File: config.mk
export PLATFORM = ihp-sg13g2
export DESIGN_NAME = nano_dsi_data
export DESIGN_NICKNAME = d
export VERILOG_FILES = /design/src/rtl/nano_dsi_data.sv
export SDC_FILE = /design/constraint.sdc
export NUM_CORES = 1
export LEC_CHECK = 0
export BUFFER_PORTS_ARGS = -buffer_cell sg13g2_buf_2
export CORE_ASPECT_RATIO = 1.4
export CORE_MARGIN = 25
export CORE_UTILIZATION = 42
export DETAILED_ROUTE_END_ITERATION = 8
export GPL_TIMING_DRIVEN = 1
export PLACE_DENSITY = 0.76
export RECOVER_POWER = 25
export SLEW_MARGIN = 20
export SYNTH_ARGS = -nofsm -noshare
export SYNTH_HDL_FRONTEND = slang
export SYNTH_SLANG_ARGS = --single-unit
File: constraint.sdc
create_clock -name clk -period 1.6 [get_ports clk]
set_input_delay 0.08 -clock clk [delete_from_list [all_inputs] [get_ports clk]]
set_output_delay 0.08 -clock clk [all_outputs]
set_load 0.05 [all_outputs]
File: src/rtl/nano_dsi_data.sv
`default_nettype none
// ============================================================================
// Module   : nano_dsi_data
// Function : D-PHY HS data-lane driver. Runs the LP11->LP01->LP00->HS entry,
//            sends sync 0xB8 and an LSB-first payload, then HS-trail and exit.
//            Define NANO_DSI_DATA_EOT_EN to append the EoT short packet.
// Revision : 1.0 - initial release
// ============================================================================
module nano_dsi_data (
  input  logic       clk,
  input  logic       rst,
  output logic       data_lp_p,
  output logic       data_lp_n,
  output logic       data_hs_p,
  output logic       data_hs_n,
  input  logic       clk_rdy,
  input  logic       clk_sync,
  input  logic [7:0] in_data,
  input  logic       in_last,
  input  logic       in_valid,
  output logic       in_ready,
  output logic       busy,
  output logic       err_underrun,
  input  logic       err_clr,
  input  logic [7:0] cfg_lpx,
  input  logic [7:0] cfg_hs_prep,
  input  logic [7:0] cfg_hs_zero,
  input  logic [7:0] cfg_hs_trail
);

  typedef enum logic [3:0] {
    ST_LP11     = 4'd0,
    ST_LP01     = 4'd1,
    ST_LP00     = 4'd2,
    ST_HS_ZERO  = 4'd3,
    ST_HS_ALIGN = 4'd4,
    ST_HS_SYNC  = 4'd5,
    ST_HS_DATA  = 4'd6,
`ifdef NANO_DSI_DATA_EOT_EN
    ST_HS_EOT   = 4'd7,
`endif
    ST_HS_TRAIL = 4'd8
  } state_t;

  localparam logic [7:0] c_sync_byte = 8'hB8;
  localparam logic [7:0] c_untimed   = 8'h80;
`ifdef NANO_DSI_DATA_EOT_EN
  localparam logic [31:0] c_eot_word = 32'h010F0F08;
`endif

  state_t     state_q, state_d;
  logic [7:0] timer_q, timer_d;
  logic [2:0] bit_q, bit_d;
  logic [7:0] byte_q, byte_d;
  logic       last_q, last_d;
  logic       err_q, err_d;
  logic       tx_last_q, tx_last_d;
  logic       lp_p_q, lp_p_d;
  logic       lp_n_q, lp_n_d;
  logic       hs_p_q, hs_p_d;
  logic       hs_n_q, hs_n_d;
  logic       busy_q, busy_d;
`ifdef NANO_DSI_DATA_EOT_EN
  logic [1:0] eot_idx_q, eot_idx_d;
`endif

  logic trig, at_bit7, ready, accept, underrun;
  logic tx_bit, hs_active, serialising;

  always_comb begin
    trig     = timer_q[7];
    at_bit7  = (bit_q == 3'd7);
    ready    = at_bit7 && ((state_q == ST_HS_SYNC) ||
                           ((state_q == ST_HS_DATA) && !last_q));
    accept   = ready && in_valid;
    underrun = ready && !in_valid;

    state_d = state_q;
    case (state_q)
      ST_LP11:     if (in_valid && clk_rdy) state_d = ST_LP01;
      ST_LP01:     if (trig) state_d = ST_LP00;
      ST_LP00:     if (trig) state_d = ST_HS_ZERO;
      ST_HS_ZERO:  if (trig) state_d = ST_HS_ALIGN;
      ST_HS_ALIGN: if (!clk_sync) state_d = ST_HS_SYNC;
      ST_HS_SYNC:  if (at_bit7) state_d = accept ? ST_HS_DATA : ST_HS_TRAIL;
      ST_HS_DATA: begin
        // At bit 7 without a new byte it is either an underrun or the end of burst.
        if (at_bit7 && !accept) begin
`ifdef NANO_DSI_DATA_EOT_EN
          state_d = underrun ? ST_HS_TRAIL : ST_HS_EOT;
`else
          state_d = ST_HS_TRAIL;
`endif
        end
      end
`ifdef NANO_DSI_DATA_EOT_EN
      ST_HS_EOT:   if (at_bit7 && (eot_idx_q == 2'd3)) state_d = ST_HS_TRAIL;
`endif
      ST_HS_TRAIL: if (trig) state_d = ST_LP11;
      default:     state_d = ST_LP11;
    endcase

    if (state_d != state_q) begin
      case (state_d)
        ST_LP01:     timer_d = cfg_lpx;
        ST_LP00:     timer_d = cfg_hs_prep;
        ST_HS_ZERO:  timer_d = cfg_hs_zero;
        ST_HS_TRAIL: timer_d = cfg_hs_trail;
        default:     timer_d = c_untimed;
      endcase
      bit_d = 3'd0;
    end else begin
      timer_d = timer_q - 8'd1;
      bit_d   = bit_q + 3'd1;
    end

`ifdef NANO_DSI_DATA_EOT_EN
    if (state_q != ST_HS_EOT) eot_idx_d = 2'd0;
    else if (at_bit7)         eot_idx_d = eot_idx_q + 2'd1;
    else                      eot_idx_d = eot_idx_q;
`endif

    byte_d = accept ? in_data : byte_q;
    if (accept)                 last_d = in_last;
    else if (state_q == ST_LP11) last_d = 1'b0;
    else                        last_d = last_q;

    err_d = underrun || (err_q && !err_clr);

    serialising = (state_q == ST_HS_SYNC) || (state_q == ST_HS_DATA);
    case (state_q)
      ST_HS_SYNC:  tx_bit = c_sync_byte[bit_q];
      ST_HS_DATA:  tx_bit = byte_q[bit_q];
`ifdef NANO_DSI_DATA_EOT_EN
      ST_HS_EOT:   tx_bit = c_eot_word[{eot_idx_q, bit_q}];
`endif
      ST_HS_TRAIL: tx_bit = !tx_last_q;
      default:     tx_bit = 1'b0;
    endcase
`ifdef NANO_DSI_DATA_EOT_EN
    serialising = serialising || (state_q == ST_HS_EOT);
`endif
    tx_last_d = serialising ? tx_bit : tx_last_q;

    hs_active = (state_q != ST_LP11) && (state_q != ST_LP01) && (state_q != ST_LP00);
    lp_p_d    = (state_q == ST_LP11);
    lp_n_d    = (state_q == ST_LP11) || (state_q == ST_LP01);
    hs_p_d    = hs_active && tx_bit;
    hs_n_d    = hs_active && !tx_bit;
    busy_d    = (state_q != ST_LP11);
  end

  always_ff @(posedge clk) begin
    if (rst) begin
      state_q   <= ST_LP11;
      timer_q   <= c_untimed;
      bit_q     <= 3'd0;
      byte_q    <= 8'h00;
      last_q    <= 1'b0;
      err_q     <= 1'b0;
      tx_last_q <= 1'b0;
      lp_p_q    <= 1'b1;
      lp_n_q    <= 1'b1;
      hs_p_q    <= 1'b0;
      hs_n_q    <= 1'b0;
      busy_q    <= 1'b0;
`ifdef NANO_DSI_DATA_EOT_EN
      eot_idx_q <= 2'd0;
`endif
    end else begin
      state_q   <= state_d;
      timer_q   <= timer_d;
      bit_q     <= bit_d;
      byte_q    <= byte_d;
      last_q    <= last_d;
      err_q     <= err_d;
      tx_last_q <= tx_last_d;
      lp_p_q    <= lp_p_d;
      lp_n_q    <= lp_n_d;
      hs_p_q    <= hs_p_d;
      hs_n_q    <= hs_n_d;
      busy_q    <= busy_d;
`ifdef NANO_DSI_DATA_EOT_EN
      eot_idx_q <= eot_idx_d;
`endif
    end
  end

  assign data_lp_p    = lp_p_q;
  assign data_lp_n    = lp_n_q;
  assign data_hs_p    = hs_p_q;
  assign data_hs_n    = hs_n_q;
  assign in_ready     = ready;
  assign busy         = busy_q;
  assign err_underrun = err_q;

endmodule
`default_nettype wire

Word-level counts from Yosys, hierarchy flattened
Memory sizes are Yosys's and may differ from the RTL's. A register that Yosys moved wholly into a read port is not among the register bits.
Cells that the tools add are included.
- mux-type cells: 19
- equality and inequality tests: 15
- $add $sub $neg: 2
- order comparisons: 1
- reduce and logical (&&, ||, !) cells: 25
- operators with widths (kind ; count):
    $mux 4 ; 9
    $pmux 4 s8 ; 1
    $pmux 8 s4 ; 1
    $eq 4x2->1 const B ; 4
    $eq 4x3->1 const B ; 3
    $logic_and 1x1->1 ; 11
    $eq 4x1->1 const B ; 2
    $eq 4x4->1 const B ; 2
    $mux 8 ; 1
    $sub 8x1->8 const B ; 1
    $logic_not 1->1 ; 6
    $logic_not 4->1 ; 1
    $logic_or 1x1->1 ; 4
    $lt 3x4->1 const B ; 1
    $mux 1 ; 4
    $ne 4x1->1 const B ; 1
    $ne 4x2->1 const B ; 1
    $ne 4x4->1 ; 1
    $reduce_bool 4->1 ; 1
    $add 3x1->3 const B ; 1
    $bmux 1 s3 ; 1
    $eq 3x3->1 const B ; 1
    $mux 3 ; 1
    $pmux 1 s3 ; 1
    2 further kinds ; 2
- word-level logic and storage cells: 75
- register bits: 31
- memory bits (read-only): 8
- bits of input ports: 47
- output and inout bits: 7
- memories: 1
- memory list (memory ; depth ; bits a word ; rd ports ; clocked after memory_dff ; wr ports ; line ; source):
    (name not given) ; 8 ; 1 ; 1 ; 1 ; 0 ; 132 ; ST_HS_SYNC: tx_bit = c_sync_byte[bit_q];

Longest topological paths before layout
- depth after elaboration: 12
- mapped depth: 9
- mapped depth without buffers: 6

Worst setup path after synthesis
No wires, ideal clock.
- path kind: flip-flop to flip-flop
- start: register state_q[1]
- end: register byte_q[3]
- cell stages (with the launch flop): 8
- setup time: 0.125 ns
- path buffers: 1
- arrival time: 1.291 ns
- clock period less this slack: 1.416 ns
- setup slack: 0.184 ns
- cells stage by stage: dfrbpq_1 > nor2b_2 > a21oi_1 > nor3_2 > nand2_1 > buf_2 > mux2_1 > nor2b_1
- word-level cells in the longest chain between the ends: 5
- elaborated cells between the ends (all ways): 6
- those cells by class: eq/ne (2); reduce/logical (4)
- RTL lines (element ; line ; source):
    from (decl) ; 51 ; state_t state_q, state_d;
    from (signal assigned) ; 171 ; state_q <= state_d;
    $eq 4x3->1 ; 74 ; ((state_q == ST_HS_DATA) && !last_q));
    $logic_and 1x1->1 ; 74 ;
    $logic_or 1x1->1 * ; 73 ; ready = at_bit7 && ((state_q == ST_HS_SYNC) ||
    $logic_and 1x1->1 * ; 73 ;
    net in_ready ; 21 ; output logic in_ready,
    $logic_and 1x1->1 * ; 75 ; accept = ready && in_valid;
    to (signal assigned) ; 174 ; byte_q <= byte_d;
    to (decl) ; 54 ; logic [7:0] byte_q, byte_d;
Mark *: on every way through the listed nets, which the timed path passes. The rest lies on a longest branch.
A chain may end at the register's enable or synchronous reset.

Worst setup path in the final report
- start: register state_q[1]
- end: register byte_q[2]
- word-level cells in the longest chain between the ends: 5
- elaborated cells between the ends (all ways): 6
- those cells by class: eq/ne (2); reduce/logical (4)
- RTL lines (element ; line):
    $eq 4x3->1 ; 74
    $logic_and 1x1->1 ; 74
    $logic_or 1x1->1 * ; 73
    $logic_and 1x1->1 * ; 73
    $logic_and 1x1->1 * ; 75
Mark *: on every way between the ends. The rest lies on a longest branch, timed or not.

==> qor.yml <==
drtAntennaViolNets: 0
max_stage_delay_ps: 240
finalHoldViolCount: 0
layout-drive-gt1-share: 0.208
crit_start: "state_q[1]"
final_common_cell: "buf_2"
ys_seq_area_frac: 0.423
fin_crit_ps: 1460
placed_cells_incl_taps: 308
wl_um: 7510
io_buffers: 53
dieHeight_um: 161
hp-start: "cfg_hs_trail[2]"
timing.rr.start: "state_q[1]"
track_usage: 0.0502
fin_skew_ps: 7.89
yosysWarnings: 1
hold_path_depth: 3
wl_per_cell_um: 23.7
yosysTopAreaCell: "dfrbpq_1"
vias_per_cell: 5.62
synth_area_leaders: "dfrbpq_1 42%, a221oi_1 6.3%, mux2_1 5.9%, nor2b_1 4.4%, a21oi_1 3.7%"
rr_worst_depth: 7
dp_hpwl_um: 6270
cts-root-buf: "buf_4"
antenna_cells: 0
ys_types: 33
finalMaxSlewViolations: 0
arrival_ps: 1550
cts_hold_buf: 0
drt-pass1-iter-count: 4
vias: 1782
fp.coreArea_um2: 8630
route.detailed.drc: 0
finalNonFillerCells: 317
slew_headroom: 0.873
initial_core_util: 0.430
postSynthAreaPerCell_um2: 16.9
mostFrequentLayoutCells: "49 x buf_2, 32 x dfrbpq_1, 32 x tiehi"
grt_pass1_vias: 1743
tritoncts: "built"
slowest_stage: "dfrbpq_1"
num_rows: 29
clk_latency_ps: 220
die_area_um2: 20900
synth_top_cell_area_share: 0.423
synthToLayoutAreaGrowth_pct: 19.7
ir_drop_uv: 8260
final_nets: 366
cts.clk_slew.worst_paths_ps: 40
max-clock-path-buffers: 2
worst_pin_slew_ps: 319
antenna_found_initial: 0
fp.dieW_um: 129
rrSetupSlack_ps: 140
final.period_utilization: 0.912
r2r-end: "byte_q[2]"
path_cells: "nor2b_2 > a21oi_1 > nor3_2 > nand2_1 > buf_1 > mux2_1 > nor2b_1"
syn_inst: 220
hold_end: "timer_q[2]"
synthFlopType: "dfrbpq_1"
drv_fanout: 0
htree_levels: 3
rsz0062_at_grt: "false"
grt_start_max_net_pins: 9
max-cap-violations: 0
outcome: "complete, no violations"
cts_made_buffers: 9
overflow: 0
p_leak_nw: 280
cellPowerDensity_nw_per_um2: 642
num_io_pins: 54
place.gp.congestion: 0.504
nWellTaps: 0
fmaxAchievable_mhz: 685
ys_seq_elements: 32
drt-initial-drc-count: 97
worstSetupEndpointType: "register"
fin_tns_setup_ps: 0
syn_area_um2: 3710
cts_sinks: 32
required_ps: 1700
crit_fanout: 8
setup_viol: 0
crit_path_start_kind: "register"
path_class: "register to register"
hold_path.class: "primary input to register"
grt_first_pass_wirelength_um: 11300
-- critical path: cells and delay by family, from the launching register on --
family,cells,cell delay [ps]
compound gates,1,140
buf+inv,1,190
flops,1,240
mux,1,170
simple gates,4,590
-- worst max path at each step --
stage               depth (start not counted)         end
CTS                                         8  timer_q[6]
finish                                      7   byte_q[2]
floorplan                                   7   byte_q[3]
global route                                7   byte_q[2]
detailed placement                          8  timer_q[6]
global placement                            7  timer_q[3]
-- cell families after synthesis --
kind of cell	synth area share
and+or+nand+nor	0.242
AOI/OAI and AO/OA	0.147
DFF	0.423
buffers and inverters	0.0719
muxes	0.0793
xor gates and xnor gates	0.0352
other	0.00196
-- metal layers --
metal | routed length [µm] | part of all wire | global-route usage | vias up
Metal5 | 0 | 0 | 0 | -
Metal4 | 309 | 0.041 | 0.000657 | 0
Metal3 | 3240 | 0.43 | 0.0762 | 52
Metal2 | 3970 | 0.53 | 0.129 | 759
Metal1 | - | - | - | 971
-- flip-flops by register name (all words and copies together) (netlist names), named ones only --
name          cells
timer_q           8
byte_q            8
state_q           4
data_hs_n         1
last_q            1
bit_q             3
data_lp_p         1
data_hs_p         1
err_underrun      1
busy              1
data_lp_n         1
tx_last_q         1
-- layout make-up --
| type | count | area (µm²) |
|---|---|---|
| Clock buffer | 9 | 131 |
| Fill cell | 508 | 4190 |
| Inverter | 9 | 49.0 |
| Multi-Input combinational cell | 166 | 1870 |
| Sequential cell | 32 | 1570 |
| Tie cell | 32 | 232 |
| Timing Repair Buffer | 69 | 590 |
-- cell usage after synthesis, drive strengths merged (2+ instances only) --
library cell	n
dfrbpq	32
nor2b	21
nor2	17
a221oi	16
a21oi	15
buf	12
mux2	12
nand2	12
nand2b	10
inv	9
a22oi	8
nor3	8
and3	7
o21ai	7
nand3	6
or2	6
xnor2	6
xor2	3
a21o	2
and2	2
mux4	2
nand3b	2
or3	2
-- report_power, final --
part / internal [mW] / switching (mW) / total, mW
sequential: 1.31 / 0.0811 / 1.39
clock: 0.205 / 0.185 / 0.391
combinational: 0.489 / 0.577 / 1.07
total: 2.01 / 0.844 / 2.85
-- per-stage QoR --
step	hold WS, ps	area (µm²)	power, mW	setup WS (ps)	utilization
final	38.8	4440	2.85	141	0.515
after CTS	29.3	4440	2.86	82.7	0.515
after detailed placement	266	4310	2.47	95.5	0.500
after global routing	20.7	4440	3.02	4.12	0.515
after global placement	267	4310	2.46	126	0.500
after floorplan	189	3930	2.33	184	-
-- what timing repair did --
item                                    CTS  global route
setup buffers                             0             0
endpoints found under the setup margin    0             3
gates resized for setup                   0             3
Power figures use the tool's default switching activity.
